[src/rtl/inst_fetch_pkg.sv]
// ---------------------------------------------------------------------------
// inst_fetch_pkg
// Shared types and constants for the instruction fetch stage: reset level,
// bus widths, NOP encoding, fetch FSM state encodings and the packed slot
// type used for both the skid buffer and the IF/ID output register.
// ---------------------------------------------------------------------------
package inst_fetch_pkg;

    localparam logic RST_ENABLE  = 1'b1;
    localparam int   INST_ADDR_W = 32;
    localparam int   INST_W      = 32;

    typedef logic [INST_ADDR_W-1:0] inst_addr_t;
    typedef logic [INST_W-1:0]      inst_t;

    localparam inst_addr_t ZERO_WORD = '0;
    localparam inst_t      NOP_INST  = '0;

    typedef enum logic [1:0] {
        ST_FETCH = 2'd0,   // request outstanding
        ST_HOLD  = 2'd1,   // fetched word parked in skid buffer, no request
        ST_DROP  = 2'd2    // request outstanding, its data will be discarded
    } fetch_state_e;

    // One instruction slot: PC, instruction word and a valid flag.
    typedef struct packed {
        inst_addr_t pc;
        inst_t      inst;
        logic       valid;
    } slot_t;

    localparam slot_t EMPTY_SLOT = '{pc: ZERO_WORD, inst: NOP_INST, valid: 1'b0};

endpackage

[src/rtl/inst_fetch_pc_reg.sv]
// ---------------------------------------------------------------------------
// pc_reg
// Fetch program counter: loads RESET_PC on reset, takes a word-aligned
// redirect target, otherwise advances by 4 when told to. Wraps silently at
// the top of the address space.
//   clk, rst      : clock, synchronous active-high reset
//   inc_i         : advance PC by 4
//   redirect_i    : load target_i (low two bits forced to zero), wins over inc_i
//   target_i      : redirect address
//   pc_o          : current fetch PC
// ---------------------------------------------------------------------------
module pc_reg
    import inst_fetch_pkg::*;
#(
    parameter inst_addr_t RESET_PC = 32'h0000_0000
) (
    input  logic       clk,
    input  logic       rst,
    input  logic       inc_i,
    input  logic       redirect_i,
    input  inst_addr_t target_i,
    output inst_addr_t pc_o
);

    inst_addr_t pc_d;
    inst_addr_t pc_q;

    // NOTE: give every always_comb output a default first so no path leaves it unassigned (no latch).
    always_comb begin
        pc_d = pc_q;
        if (redirect_i) begin
            pc_d = target_i & ~inst_addr_t'(3);
        end else if (inc_i) begin
            pc_d = pc_q + inst_addr_t'(4);   // 0xFFFF_FFFC + 4 wraps to 0
        end
    end

    // NOTE: sequential state uses non-blocking assignments only.
    always_ff @(posedge clk) begin
        if (rst == RST_ENABLE) begin
            pc_q <= RESET_PC;
        end else begin
            pc_q <= pc_d;
        end
    end

    assign pc_o = pc_q;

endmodule

[src/rtl/inst_fetch.sv]
// ---------------------------------------------------------------------------
// inst_fetch
// Instruction fetch stage with a one-entry skid buffer and a registered
// IF/ID output. Zero-wait memory sustains one instruction per cycle.
//   clk, rst                      : clock, synchronous active-high reset
//   stall_i                       : decode cannot accept an instruction
//   branch_flag_i/branch_target_i : redirect from decode (ignored while stalled)
//   imem_req_o/imem_addr_o        : instruction memory read request/address
//   imem_ack_i/imem_data_i        : read data valid / read data
//   pc_o/inst_o/inst_valid_o      : instruction presented to decode
// ---------------------------------------------------------------------------
module inst_fetch
    import inst_fetch_pkg::*;
#(
    parameter inst_addr_t RESET_PC = 32'h0000_0000
) (
    input  logic              clk,
    input  logic              rst,
    input  logic              stall_i,
    input  logic              branch_flag_i,
    input  logic [31:0]       branch_target_i,
    output logic              imem_req_o,
    output logic [31:0]       imem_addr_o,
    input  logic              imem_ack_i,
    input  logic [31:0]       imem_data_i,
    output logic [31:0]       pc_o,
    output logic [31:0]       inst_o,
    output logic              inst_valid_o
);

    fetch_state_e state_q, state_d;
    slot_t        out_q, out_d;
    slot_t        skid_q, skid_d;
    inst_addr_t   drop_addr_q, drop_addr_d;
    inst_addr_t   fetch_pc;
    logic         pc_inc;
    logic         ack;
    logic         take_branch;
    slot_t        fetched;

    pc_reg #(
        .RESET_PC (RESET_PC)
    ) u_pc_reg (
        .clk        (clk),
        .rst        (rst),
        .inc_i      (pc_inc),
        .redirect_i (take_branch),
        .target_i   (branch_target_i),
        .pc_o       (fetch_pc)
    );

    // An ack only counts against a live request; this also drops any ack
    // for a request abandoned by reset.
    assign ack         = imem_ack_i && imem_req_o;
    assign take_branch = branch_flag_i && !stall_i;
    assign fetched     = '{pc: fetch_pc, inst: imem_data_i, valid: 1'b1};

    // State register (plus datapath flops).
    always_ff @(posedge clk) begin
        if (rst == RST_ENABLE) begin
            state_q     <= ST_FETCH;
            out_q       <= EMPTY_SLOT;
            skid_q      <= EMPTY_SLOT;
            drop_addr_q <= ZERO_WORD;
        end else begin
            state_q     <= state_d;
            out_q       <= out_d;
            skid_q      <= skid_d;
            drop_addr_q <= drop_addr_d;
        end
    end

    // Next-state logic.
    always_comb begin
        state_d = state_q;
        unique case (state_q)
            ST_FETCH: begin
                if (take_branch) begin
                    // Without a same-cycle ack the old request is still in flight.
                    state_d = ack ? ST_FETCH : ST_DROP;
                end else if (ack && stall_i) begin
                    state_d = ST_HOLD;
                end
            end
            ST_HOLD:  if (!stall_i) state_d = ST_FETCH;
            ST_DROP:  if (ack)      state_d = ST_FETCH;
            default:  state_d = ST_FETCH;
        endcase
    end

    // Datapath: IF/ID register, skid buffer, PC control.
    always_comb begin
        out_d       = out_q;
        skid_d      = skid_q;
        drop_addr_d = drop_addr_q;
        pc_inc      = 1'b0;
        if (take_branch) begin
            out_d  = EMPTY_SLOT;
            skid_d = EMPTY_SLOT;
            // Keep the address of the request being discarded on the bus.
            if (state_q == ST_FETCH) drop_addr_d = fetch_pc;
        end else if (state_q == ST_FETCH && ack) begin
            pc_inc = 1'b1;
            if (stall_i) skid_d = fetched;
            else         out_d  = fetched;
        end else if (state_q == ST_HOLD && !stall_i) begin
            out_d  = skid_q;
            skid_d = EMPTY_SLOT;
        end else if (!stall_i) begin
            out_d = EMPTY_SLOT;
        end
    end

    // Output logic.
    always_comb begin
        imem_req_o  = (state_q != ST_HOLD) && (rst != RST_ENABLE);
        imem_addr_o = (state_q == ST_DROP) ? drop_addr_q : fetch_pc;
    end

    assign pc_o         = out_q.pc;
    assign inst_o       = out_q.inst;
    assign inst_valid_o = out_q.valid;

endmodule

[config.mk]
export PLATFORM = asap7
export DESIGN_NAME = inst_fetch
export DESIGN_NICKNAME = d
export VERILOG_FILES = /design/src/rtl/inst_fetch_pkg.sv /design/src/rtl/inst_fetch_pc_reg.sv /design/src/rtl/inst_fetch.sv
export SDC_FILE = /design/constraint.sdc
export NUM_CORES = 1
export LEC_CHECK = 0
export BUFFER_PORTS_ARGS = -buffer_cell BUFx4_ASAP7_75t_R
export CORE_ASPECT_RATIO = 0.7
export CORE_MARGIN = 1
export CORE_UTILIZATION = 55
export CORNER = BC
export CTS_CLUSTER_DIAMETER = 15
export DETAILED_ROUTE_END_ITERATION = 10
export PLACE_DENSITY = 0.8
export SYNTH_ARGS = -nofsm -noshare
export SYNTH_HDL_FRONTEND = slang
export SYNTH_HIERARCHICAL = 1
export SYNTH_MINIMUM_KEEP_SIZE = 0
export SYNTH_SLANG_ARGS = --single-unit
[constraint.sdc]
# times in ps, capacitances in fF
create_clock -name clk -period 303 [get_ports clk]
set_input_delay 45.45 -clock clk [delete_from_list [all_inputs] [get_ports clk]]
set_output_delay 45.45 -clock clk [all_outputs]
set_load 0.5 [all_outputs]
==> impl_results.md, run 1 <==
- FP Rows: 49
- Placement Setup Slack: approximately 21 ps
- Die area: about 330 µm²
- Post-route setup TNS: 0 ps
- CTS root buffer: BUFx4
- Relative slew slack: 56.67%
- Gpl congestion: about 0.57
- Final setup fails: 0
- CP max FO: 66
- Max_cap viols: 0
- Number of DRC markers in iteration 0: approximately 350
- LEAKAGE: a little over 100 nW
- Clock transition at the registers of the reported paths: 16 ps
- Startpoint types: register
- Fillers: about 1,300
- Crit path max-delay family: buffers and inverters
- Routed WL: 3.275 mm
- Final hold violations: 0
- Total track usage: about an eighth
- Yosys cell types: 36
- Data required, critical path: between 200 and 300 ps
- Clock buffer count from CTS: 17
- Slew @ Worst Pin: between 100 and 150 ps
- Overall Power: between 2 and 2.5 mW
- Hold WC Path Type: in -> reg
- DRC violation count after routing: 0
- Hold Slack: slightly above 3 ps
- CP bufs+invs: 3
- Latest clock arrival within the worst-skew pair: approximately 63 ps
- Post-DP HPWL: ~2.2 mm
- Worst Setup End Kind: primary output
- Cell count after synthesis: between 1,000 and 1,500
- Synth Register Bits: roughly 190
- Fin Clk Skew: 4.484 ps
- DRT antenna net count: 0
- Initial core utilization: ~57%
- Pin count of the biggest net entering global routing: 67
- Post-CTS setup repair buffer count: 0
- Layout Nets: between 1,000 and 1,500
- RSZ-0062 raised after global routing: false
- Antenna Cells: 0
- Status: completed
- Kind of critical path: reg -> out
- CP max-delay cell: AND2x4
- Area grow syn2layout: 14.25%
- Maximum vdd drop: 6211 µV
- Post-Syn Area per Cell: about 0.13 µm²
- Via Count: 11,250
- Core area: around 260 µm²
- Max Transition Viols Final: 0
- Post-DR vias/cell: slightly above 8
- Vias in the first global route: between 10,000 and 15,000
- Routed wire per std cell: around 2.4 µm
- Seq/Total Area, Yosys: about two fifths
- Pwr Density: 14,170 nW/µm²
- Crit path DAT: around 250 ps
- Max clock buf depth: 2
- Chip height: 15.57 µm
- Final Non-Filler Cells: 1,385
- Max Clk Rate: 3341 MHz
- Tmin final: around 300 ps
- Grt ovf: 0
- IO Port Bufs: 164
- Crit-path cells: BUFx3 -> INVx4 -> AND2x4 -> NOR2x1 -> BUFx4
- CTS tree: done
- H-tree depth: 4
- YS warnings: 33
- Largest stage delay on the critical path: about 43 ps
- PnR worst setup slack: roughly 3.7 ps
- CTS sink cnt: 194
- Detailed-router iteration count before antenna repair: 4
- Layout cell share with drive strength beyond 1: ~33%
- Placed Cells: 1,337
- I/O pins: roughly 170
- Crit share post-route: a little over nine tenths
- First-pass GRT wire length: about 5.1 mm
- Chip Width: 21.39 µm
- Synth Cell Area: about 140 µm²
## power by group
part	internal, mW	switching, mW
registers	1.02	0.0257
clock network	0.587	0.380
logic	0.171	0.161
total	1.78	0.568
## state kept, by name, indices dropped and copies added (netlist names)
signal         count
skid_q            65
inst_o            32
inst_valid_o       1
pc_o              32
drop_addr_q       32
state_q            2
u_pc_reg/pc_o     30
## worst reg2reg max path, delay by kind of cell (launching register included)
| family | cells | stage delay, ps |
|---|---|---|
| AOI/OAI and AO/OA | 2 | 49 |
| DFF | 1 | 55 |
| xor gates and xnor gates | 1 | 23 |
| buffers and inverters | 1 | 52 |
| and+or+nand+nor | 2 | 75 |
## kinds of logic (layout without fill, tap and decap cells)
family	Yosys count	after routing	share of synthesized area, %
compound gates	327	327	27.36
xor+xnor	5	5	0.5540
simple gates	319	319	20.28
flops	194	194	39.08
buf+inv	312	440	12.70
other cells	1	2	0.03022
## final timing paths
path	startpoint	endpoint	slack, ps	cells after the start
max	state_q[0]	imem_req_o	4	5
min	imem_data_i[1]	skid_q[2]	3	3
max reg2reg	state_q[1]	u_pc_reg/pc_o[15]	41	6
min reg2reg	skid_q[49]	skid_q[49]	45	2
## synth_stat cells
| cell | number | area share (%) |
|---|---|---|
| OR4x2 | 1 | 0.081 |
| OAI21x1 | 11 | 0.89 |
| XNOR2x2 | 5 | 0.55 |
| BUFx4f | 2 | 0.16 |
| OA21x2 | 7 | 0.49 |
| OR5x1 | 6 | 0.48 |
| NAND2x1 | 75 | 4.5 |
| AO221x1 | 66 | 6.6 |
| OR4x1 | 25 | 1.8 |
| OR3x1 | 78 | 4.7 |
| NOR2x1 | 19 | 1.1 |
| TIELOx1 | 1 | 0.030 |
| NOR3x1 | 8 | 0.89 |
| AND2x4 | 3 | 0.30 |
| AO211x2 | 1 | 0.16 |
| INVx2 | 3 | 0.12 |
| BUFx6f | 15 | 1.5 |
| BUFx2 | 72 | 3.6 |
| AO31x2 | 2 | 0.32 |
| AO22x2 | 1 | 0.10 |
| BUFx3 | 20 | 1.2 |
| OA211x2 | 100 | 8.1 |
| OA31x2 | 2 | 0.30 |
| AND3x1 | 39 | 2.4 |
| OR2x2 | 47 | 2.8 |
| DFFHQNx1 | 194 | 39 |
| AND4x1 | 7 | 0.49 |
| AO22x1 | 13 | 1.2 |
| INVx4 | 1 | 0.060 |
| AND2x2 | 10 | 0.60 |
| AO21x1 | 40 | 2.4 |
| AO32x1 | 17 | 1.4 |
| AOI21x1 | 66 | 5.3 |
| OA22x2 | 1 | 0.10 |
| OR3x2 | 1 | 0.071 |
| INVx1 | 199 | 6.0 |
## per-layer routing
layer / global-route usage (%) / up-vias / wire length (µm)
M2: 28.40 / 5973 / 1223
M7: 0 / - / 0
M3: 22.25 / 925 / 1500
M6: 0 / 0 / 0
M5: 2.960 / 0 / 113
M4: 3.718 / 131 / 438
M1: - / 4225 / -
## layout make-up
type | instances | area (µm²) | share of cell area, %
timing repair buffer | 205 | 20.44 | 12.36
multi-input combinational | 651 | 69.79 | 42.20
clock inverter | 5 | 0.4666 | 0.2821
tie | 2 | 0.08748 | 0.05290
inverter | 203 | 8.981 | 5.431
tap | 98 | 2.858 | 1.728
sequential | 194 | 56.59 | 34.21
clock buffer | 27 | 6.167 | 3.729
## placed cells by master (no fill, tap or decap), drive strengths merged, types with 11 or more instances in the layout
cell,count
INV,208
OA211,100
BUF,232
OR2,47
NAND2,75
OR4,26
AND2,13
AO21,40
AND3,39
AOI21,66
AO22,14
AO221,66
NOR2,19
OAI21,11
DFFHQN,194
OR3,79
AO32,17
## what timing repair did
item	in CTS	in global routing
gates resized for setup	0	2
setup endpoints to repair	0	19
hold buffers	8	8
endpoints found under the hold margin	7	8
## metrics by stage
step	instance area, µm²	utilization (%)
after detailed placement	157.6	61.60
after floorplan	144.8	-
after global placement	157.6	61.60
after CTS	164.8	64.42
final	165.4	64.66
after global routing	165.4	64.66
Note: power is estimated with default switching activity, not from simulation.
==> inputs of run 2 (changes only) <==
- CORE_UTILIZATION: 55 -> 54
- CTS_BUF_LIST: unset -> BUFx4_ASAP7_75t_R
- PLACE_DENSITY: 0.8 -> 0.81
- clock period: 303 -> 248 ps (I/O delays scaled with it)
==> run 2 against run 1 <==
Sequential cell count did not move. Non-clock buffer count increased by 39. Global-route usage is 0.20 points lower. Clock-buffer cell count fell by 10. Routed wire length is 0.70% lower. Via count fell by 0.23%. Sequential share of layout area is 0.22 points lower. Final cell count rose by 3.0%. Critical path depth increased by 1. Die area up 1.6%. Final area increased by 0.66%. Critical path type is now reg -> reg. Critical endpoint is now skid_q[15]. Largest cell class unchanged.
==> impl_results.md, run 2 (synthesis results as in run 1) <==
- Status: completed (unchanged)
- Final Instance Area: 166.5 µm² (was 165.4 µm²)
- Reg power frac: 53.7% (was 44.5%)
- Antenna Cells: 0 (unchanged)
- Switching Fraction: 29.23% (was 24.22%)
- Core area: 263.2 µm² (was 255.8 µm²)
- Placed Cells: 1,346 (was 1,337)
- Largest stage delay on the critical path: 47 ps (was 43 ps)
- Placement Setup Slack: 13.20 ps (was 21.16 ps)
- Latest clock arrival within the worst-skew pair: 59 ps (was 63 ps)
- Layout Nets: 1,383 (was 1,343)
- Post-route setup TNS: 0 ps (unchanged)
- Crit path DAT: 290 ps (was 254 ps)
- Post-DR vias/cell: 7.868 (was 8.126)
- Internal power: 1.667 mW (was 1.776 mW)
- Overall Power: 2.355 mW (was 2.343 mW)
- Startpoint types: register (unchanged)
- Chip Width: 21.57 µm (was 21.39 µm)
- Final core utilization: 63.26% (was 64.66%)
- Final Non-Filler Cells: 1,427 (was 1,385)
- Via Count: 11,230 (was 11,250)
- Clock buffer count from CTS: 17 (unchanged)
- Crit share post-route: ~98%
- Final setup fails: 0 (unchanged)
- Commonest cells after routing, fill and taps aside: 199 x INVx1, 193 x DFFHQNx1, 182 x BUFx4 (was 199 x INVx1, 193 x DFFHQNx1, 165 x BUFx4)
- Tmin final: between 200 and 250 ps
- Routed wire per std cell: 2.279 µm (was 2.365 µm)
- Total track usage: 11.53% (was 11.73%)
- Slew @ Worst Pin: 132.1 ps (was 138.7 ps)
- FP Rows: 50 (was 49)
- DRC violation count after routing: 0 (unchanged)
- Final hold violations: 0 (unchanged)
- Layout cell share with drive strength beyond 1: 35.19% (was 33.10%)
- Die area: 338.6 µm² (was 333.1 µm²)
- Max Transition Viols Final: 0 (unchanged)
- Register area: 56.59 µm² (unchanged)
- CTS tree: done (unchanged)
- Most common cell after layout, fill and taps aside: INVx1 (unchanged)
- Biggest register: skid_q (unchanged)
- Chip height: 15.70 µm (was 15.57 µm)
- CTS root buffer: BUFx4 (unchanged)
- Area grow syn2layout: 15.01% (was 14.25%)
- Fin Clk Skew: 4.557 ps (was 4.484 ps)
- Worst Setup End Kind: register (was primary output)
- PnR worst setup slack: 5.051 ps (was 3.685 ps)
- Psw: 0.6885 mW (was 0.5675 mW)
- Fillers: 1,371 (was 1,323)
- Pwr Density: 14,150 nW/µm² (was 14,170 nW/µm²)
- Gpl congestion: 0.5881 (was 0.5736)
- Relative slew slack: 58.70% (was 56.67%)
- Area of the multi-input gates: 70.03 µm² (was 69.79 µm²)
- DRT antenna net count: 0 (unchanged)
- Clock power share: 28.1% (was 41.3%)
- First-pass GRT wire length: 5.070 mm (was 5.127 mm)
- Max clock buf depth: 2 (unchanged)
- CP max FO: 78 (was 66)
- Max_cap viols: 0 (unchanged)
- Pin count of the biggest net entering global routing: 79 (was 67)
- Largest register FFs: 65 (unchanged)
- CTS sink cnt: 194 (unchanged)
- Detailed-router iteration count before antenna repair: 6 (was 4)
- Data required, critical path: 295 ps (was 258 ps)
- Comb pwr share: 18.2% (was 14.2%)
- Vias in the first global route: 10,280 (was 10,090)
- Hold Slack: 4.314 ps (was 3.050 ps)
- IO Port Bufs: 164 (unchanged)
- I/O pins: 167 (unchanged)
- Grt ovf: 0 (unchanged)
- LEAKAGE: 104.2 nW (was 103.6 nW)
- CP max-delay cell: DFFHQNx1 (was AND2x4)
- Routed WL: 3.252 mm (was 3.275 mm)
- Hold WC Path Type: in -> reg (unchanged)
- Max Clk Rate: 4116 MHz
- Initial core utilization: 55.00% (was 56.60%)
- Kind of critical path: reg -> reg (was reg -> out)
- H-tree depth: 4 (unchanged)
- Maximum vdd drop: 4247 µV (was 6211 µV)
- Number of DRC markers in iteration 0: 344 (was 347)
- Crit-path cells: BUFx3 -> BUFx4 -> AND4x2 -> BUFx24 -> OR3x1 -> AOI21x1 (was BUFx3 -> INVx4 -> AND2x4 -> NOR2x1 -> BUFx4)
- Post-DP HPWL: 2.192 mm (was 2.207 mm)
- Dpl cell area: 158.9 µm² (was 157.6 µm²)
- Clock transition at the registers of the reported paths: 24 ps (was 16 ps)
-- run 2: cell types whose count changed in the layout (fill, tap and decap cells not counted), sizes merged --
cell / change
AND2: +1
INV: +9
BUF: +29
CKINVDC: +1
-- run 2: path summary, 6_finish.rpt --
check	start	end	slack (ps)	depth (start not counted)
worst max-delay path	state_q[0]	skid_q[15]	5	6
worst min-delay path	branch_target_i[7]	u_pc_reg/pc_o[7]	4	3
worst max register to register	state_q[0]	skid_q[15]	5	6
worst min register to register	skid_q[26]	skid_q[26]	45	2
-- run 2: routing by layer --
metal	wire (µm)	track usage, %	share of wire [%]	up-vias
M2	1227	27.97	38	5940
M4	431	3.548	13	124
M6	0	0	0	0
M7	0	0	0	-
M5	98	2.579	3.0	0
M3	1494	22.14	46	858
M1	-	-	-	4306
-- run 2: critical path, delay by kind of cell, from the launching register on --
| family | cells | cell delay (ps) |
|---|---|---|
| buffers and inverters | 3 | 68 |
| AOI/OAI and AO/OA | 1 | 10 |
| DFF | 1 | 47 |
| and+or+nand+nor | 2 | 63 |
-- run 2: what timing repair did --
item,in CTS,in global routing
endpoints found under the hold margin,40,0
setup endpoints to repair,33,33
pin swaps,1,0
resized for setup,10,5
hold buffers,40,0
setup buffers,2,4
gates cloned,1,2
-- run 2: cell type report --
class,instances,share of cell area (%)
multi-input combinational,652,42.07
sequential,194,33.99
timing repair buffer,244,14.76
inverter,203,5.413
tap,100,1.752
clock buffer,17,1.042
clock inverter,15,0.9284
tie,2,0.05255
-- run 2: power groups by stage --
stage	combinational (mW)	sequential [mW]	clock, mW
after floorplan	0.291	1.31	0
after global placement	0.403	1.31	0
after detailed placement	0.406	1.31	0
after CTS	0.425	1.26	0.665
after global routing	0.447	1.27	0.694
final	0.429	1.26	0.662
==> inputs of run 3 (changes only) <==
--- a/config.mk
+++ b/config.mk
@@ -16,2 +16,3 @@
 export PLACE_DENSITY = 0.81
+export REMOVE_ABC_BUFFERS = 1
 export SYNTH_ARGS = -nofsm -noshare
--- a/constraint.sdc
+++ b/constraint.sdc
@@ -4,2 +4,2 @@
 set_output_delay 37.2 -clock clk [all_outputs]
-set_load 0.5 [all_outputs]
+set_load 10 [all_outputs]
==> run 3 against run 2 <==
Combinational power up 28%. Die area unchanged. Final cell count up 0.14%. Worst setup slack better by 1.7 ps. Routed wire length up 5.1%. Maximum frequency up 0.71%. Sequential cell count unchanged. Power up 3.5%. Highest routed layer unchanged. Register-to-register slack better by 2 ps. Non-clock buffer count up 2.
==> impl_results.md, run 3 (synthesis results as in run 1) <==
- Pin count of the biggest net entering global routing: 71 (was 79)
- Latest clock arrival within the worst-skew pair: 59 ps (about the same)
- CTS sink cnt: 194 (unchanged)
- Total track usage: 12.13% (was 11.53%)
- Max Transition Viols Final: 0 (unchanged)
- CP bufs+invs: 3 (unchanged)
- Relative slew slack: 58.24% (was 58.70%)
- Biggest register: skid_q (unchanged)
- CTS root buffer: BUFx4 (unchanged)
- Routed WL: 3.417 mm (was 3.252 mm)
- Crit share post-route: 97.28% (was 97.96%)
- Max Clk Rate: 4145 MHz (was 4116 MHz)
- Post-DR vias/cell: 7.985 (was 7.868)
- Data required, critical path: 297 ps (was 295 ps)
- FP Rows: 50 (unchanged)
- Largest register FFs: 65 (unchanged)
- Placement Setup Slack: 17.69 ps (was 13.20 ps)
- Maximum vdd drop: 5223 µV (was 4247 µV)
- DRC violation count after routing: 0 (unchanged)
- Reg power frac: 51.9% (was 53.7%)
- First-pass GRT wire length: 5.240 mm (was 5.070 mm)
- CP max-delay cell: DFFHQNx2 (was DFFHQNx1)
- Tmin final: 241.2 ps (was 242.9 ps)
- Layout Nets: 1,385 (was 1,383)
- Gpl congestion: 0.5809 (was 0.5881)
- Clock power share: 25.6% (was 28.1%)
- Crit-path cells: BUFx3 -> AND4x2 -> OA21x2 -> INVx1 -> BUFx3 -> OR3x1 -> NAND2x1 -> AO32x1 (was BUFx3 -> BUFx4 -> AND4x2 -> BUFx24 -> OR3x1 -> AOI21x1)
- Switching Fraction: 31.36% (was 29.23%)
- DRT antenna net count: 0 (unchanged)
- Fin Clk Skew: 4.780 ps (was 4.557 ps)
- Routed wl M3: 1.529 mm (was 1.494 mm)
- Post-DP HPWL: 2.263 mm (was 2.192 mm)
- Core area: 263.2 µm² (unchanged)
- Layout cell share with drive strength beyond 1: 35.36% (was 35.19%)
- Max_cap viols: 0 (unchanged)
- Die area: 338.6 µm² (unchanged)
- Initial core utilization: 55.00% (unchanged)
- I/O pins: 167 (unchanged)
- Wl on M2: 1.329 mm (was 1.227 mm)
- Via Count: 11,410 (was 11,230)
- Kind of critical path: reg -> reg (unchanged)
- Most common cell after layout, fill and taps aside: INVx1 (unchanged)
- Dpl cell area: 159.4 µm² (was 158.9 µm²)
- Psw: 0.7641 mW (was 0.6885 mW)
- Slew @ Worst Pin: 133.6 ps (was 132.1 ps)
- RSZ-0062 raised after global routing: false
- Final hold violations: 0 (unchanged)
- PnR worst setup slack: 6.757 ps (was 5.051 ps)
- M4 wire length: 492 µm (was 431 µm)
- Vias in the first global route: 10,230 (was 10,280)
- Fillers: 1,359 (was 1,371)
- Commonest cells after routing, fill and taps aside: 199 x INVx1, 193 x DFFHQNx1, 167 x BUFx4 (was 199 x INVx1, 193 x DFFHQNx1, 182 x BUFx4)
- Area grow syn2layout: 15.14% (was 15.01%)
- Number of DRC markers in iteration 0: 339 (was 344)
- Critical path's most frequent cell: BUFx3
- Chip height: 15.70 µm (unchanged)
- H-tree depth: 4 (unchanged)
- Startpoint types: register (unchanged)
- Comb pwr share: 22.6% (was 18.2%)
- Final Instance Area: 166.7 µm² (was 166.5 µm²)
- Routed wire per std cell: 2.391 µm (was 2.279 µm)
- Final core utilization: 63.33% (was 63.26%)
- Detailed-router iteration count before antenna repair: 4 (was 6)
- IO Port Bufs: 164 (unchanged)
- Chip Width: 21.57 µm (unchanged)
- Largest stage delay on the critical path: 51 ps (was 47 ps)
- Final setup fails: 0 (unchanged)
- Clock transition at the registers of the reported paths: 22 ps (was 24 ps)
- Pwr Density: 14,620 nW/µm² (was 14,150 nW/µm²)
- CTS tree: done (unchanged)
- Post-route setup TNS: 0 ps (unchanged)
- Status: completed (unchanged)
- Antenna Cells: 0 (unchanged)
- Internal power: 1.673 mW (was 1.667 mW)
- LEAKAGE: 104.9 nW (was 104.2 nW)
- CP max FO: 13 (was 78)
- Overall Power: 2.437 mW (was 2.355 mW)
- Hold WC Path Type: in -> reg (unchanged)
- Crit path max-delay family: buffers and inverters (unchanged)
- Grt ovf: 0 (unchanged)
- Clock buffer count from CTS: 17 (unchanged)
- Max clock buf depth: 2 (unchanged)
- Worst Setup End Kind: register (unchanged)
- Crit path DAT: 290 ps (about the same)
run 3: routing by layer:
| layer | part of all wire [%] | track usage, % |
|---|---|---|
| M2 | 39 | 30.64 |
| M3 | 45 | 22.70 |
| M5 | 1.9 | 1.643 |
| M7 | 0 | 0 |
| M4 | 14 | 4.244 |
| M6 | 0 | 0 |
run 3: timing repair:
action / in CTS / in global routing
endpoints found under the hold margin: 40 / 0
setup buffers: 3 / 1
setup endpoints to repair: 33 / 33
pin swaps: 1 / 0
hold buffers: 40 / 0
resized for setup: 13 / 23
cloned: 2 / 0
run 3: worst paths after layout:
| kind | slack [ps] | cells after the start | endpoint | from |
|---|---|---|---|---|
| max | 7 | 8 | u_pc_reg/pc_o[6] | state_q[1] |
| min | 6 | 3 | u_pc_reg/pc_o[7] | branch_target_i[7] |
| max reg2reg | 7 | 8 | u_pc_reg/pc_o[6] | state_q[1] |
| min reg2reg | 45 | 2 | skid_q[46] | skid_q[46] |
run 3: worst reg2reg max path: cells and delay by family (launching register included):
family          cells  stage delay [ps]
buf+inv             3               83
simple gates        3               63
flops               1               51
compound gates      2               36
run 3: area by class of cell:
class                   instances  area, µm²  share of cell area [%]
flip-flops and latches        194      56.59                   33.95
well taps                     100      2.916                   1.750
clock inverters                13     0.8894                  0.5336
tie cells                       2    0.08748                 0.05249
multi-input cells             652      70.04                   42.03
clock buffers                  19      1.939                   1.164
inverters                     203      9.010                   5.406
repair buffers                246      25.19                   15.12
run 3: power by group through the flow:
stage                     registers (mW)  logic (mW)  clock network [mW]
after floorplan                     1.31       0.361                   0
after global placement              1.31       0.521                   0
after detailed placement            1.31       0.524                   0
after CTS                           1.26       0.544               0.628
after global routing                1.27       0.568               0.658
final                               1.26       0.550               0.623
run 3: stage by stage:
step	hold slack [ps]	std cells
after detailed placement	44.35	1351
final	5.991	1429
after global placement	44.10	1351
after floorplan	31.93	1050
after global routing	0.7169	1429
after CTS	2.870	1428
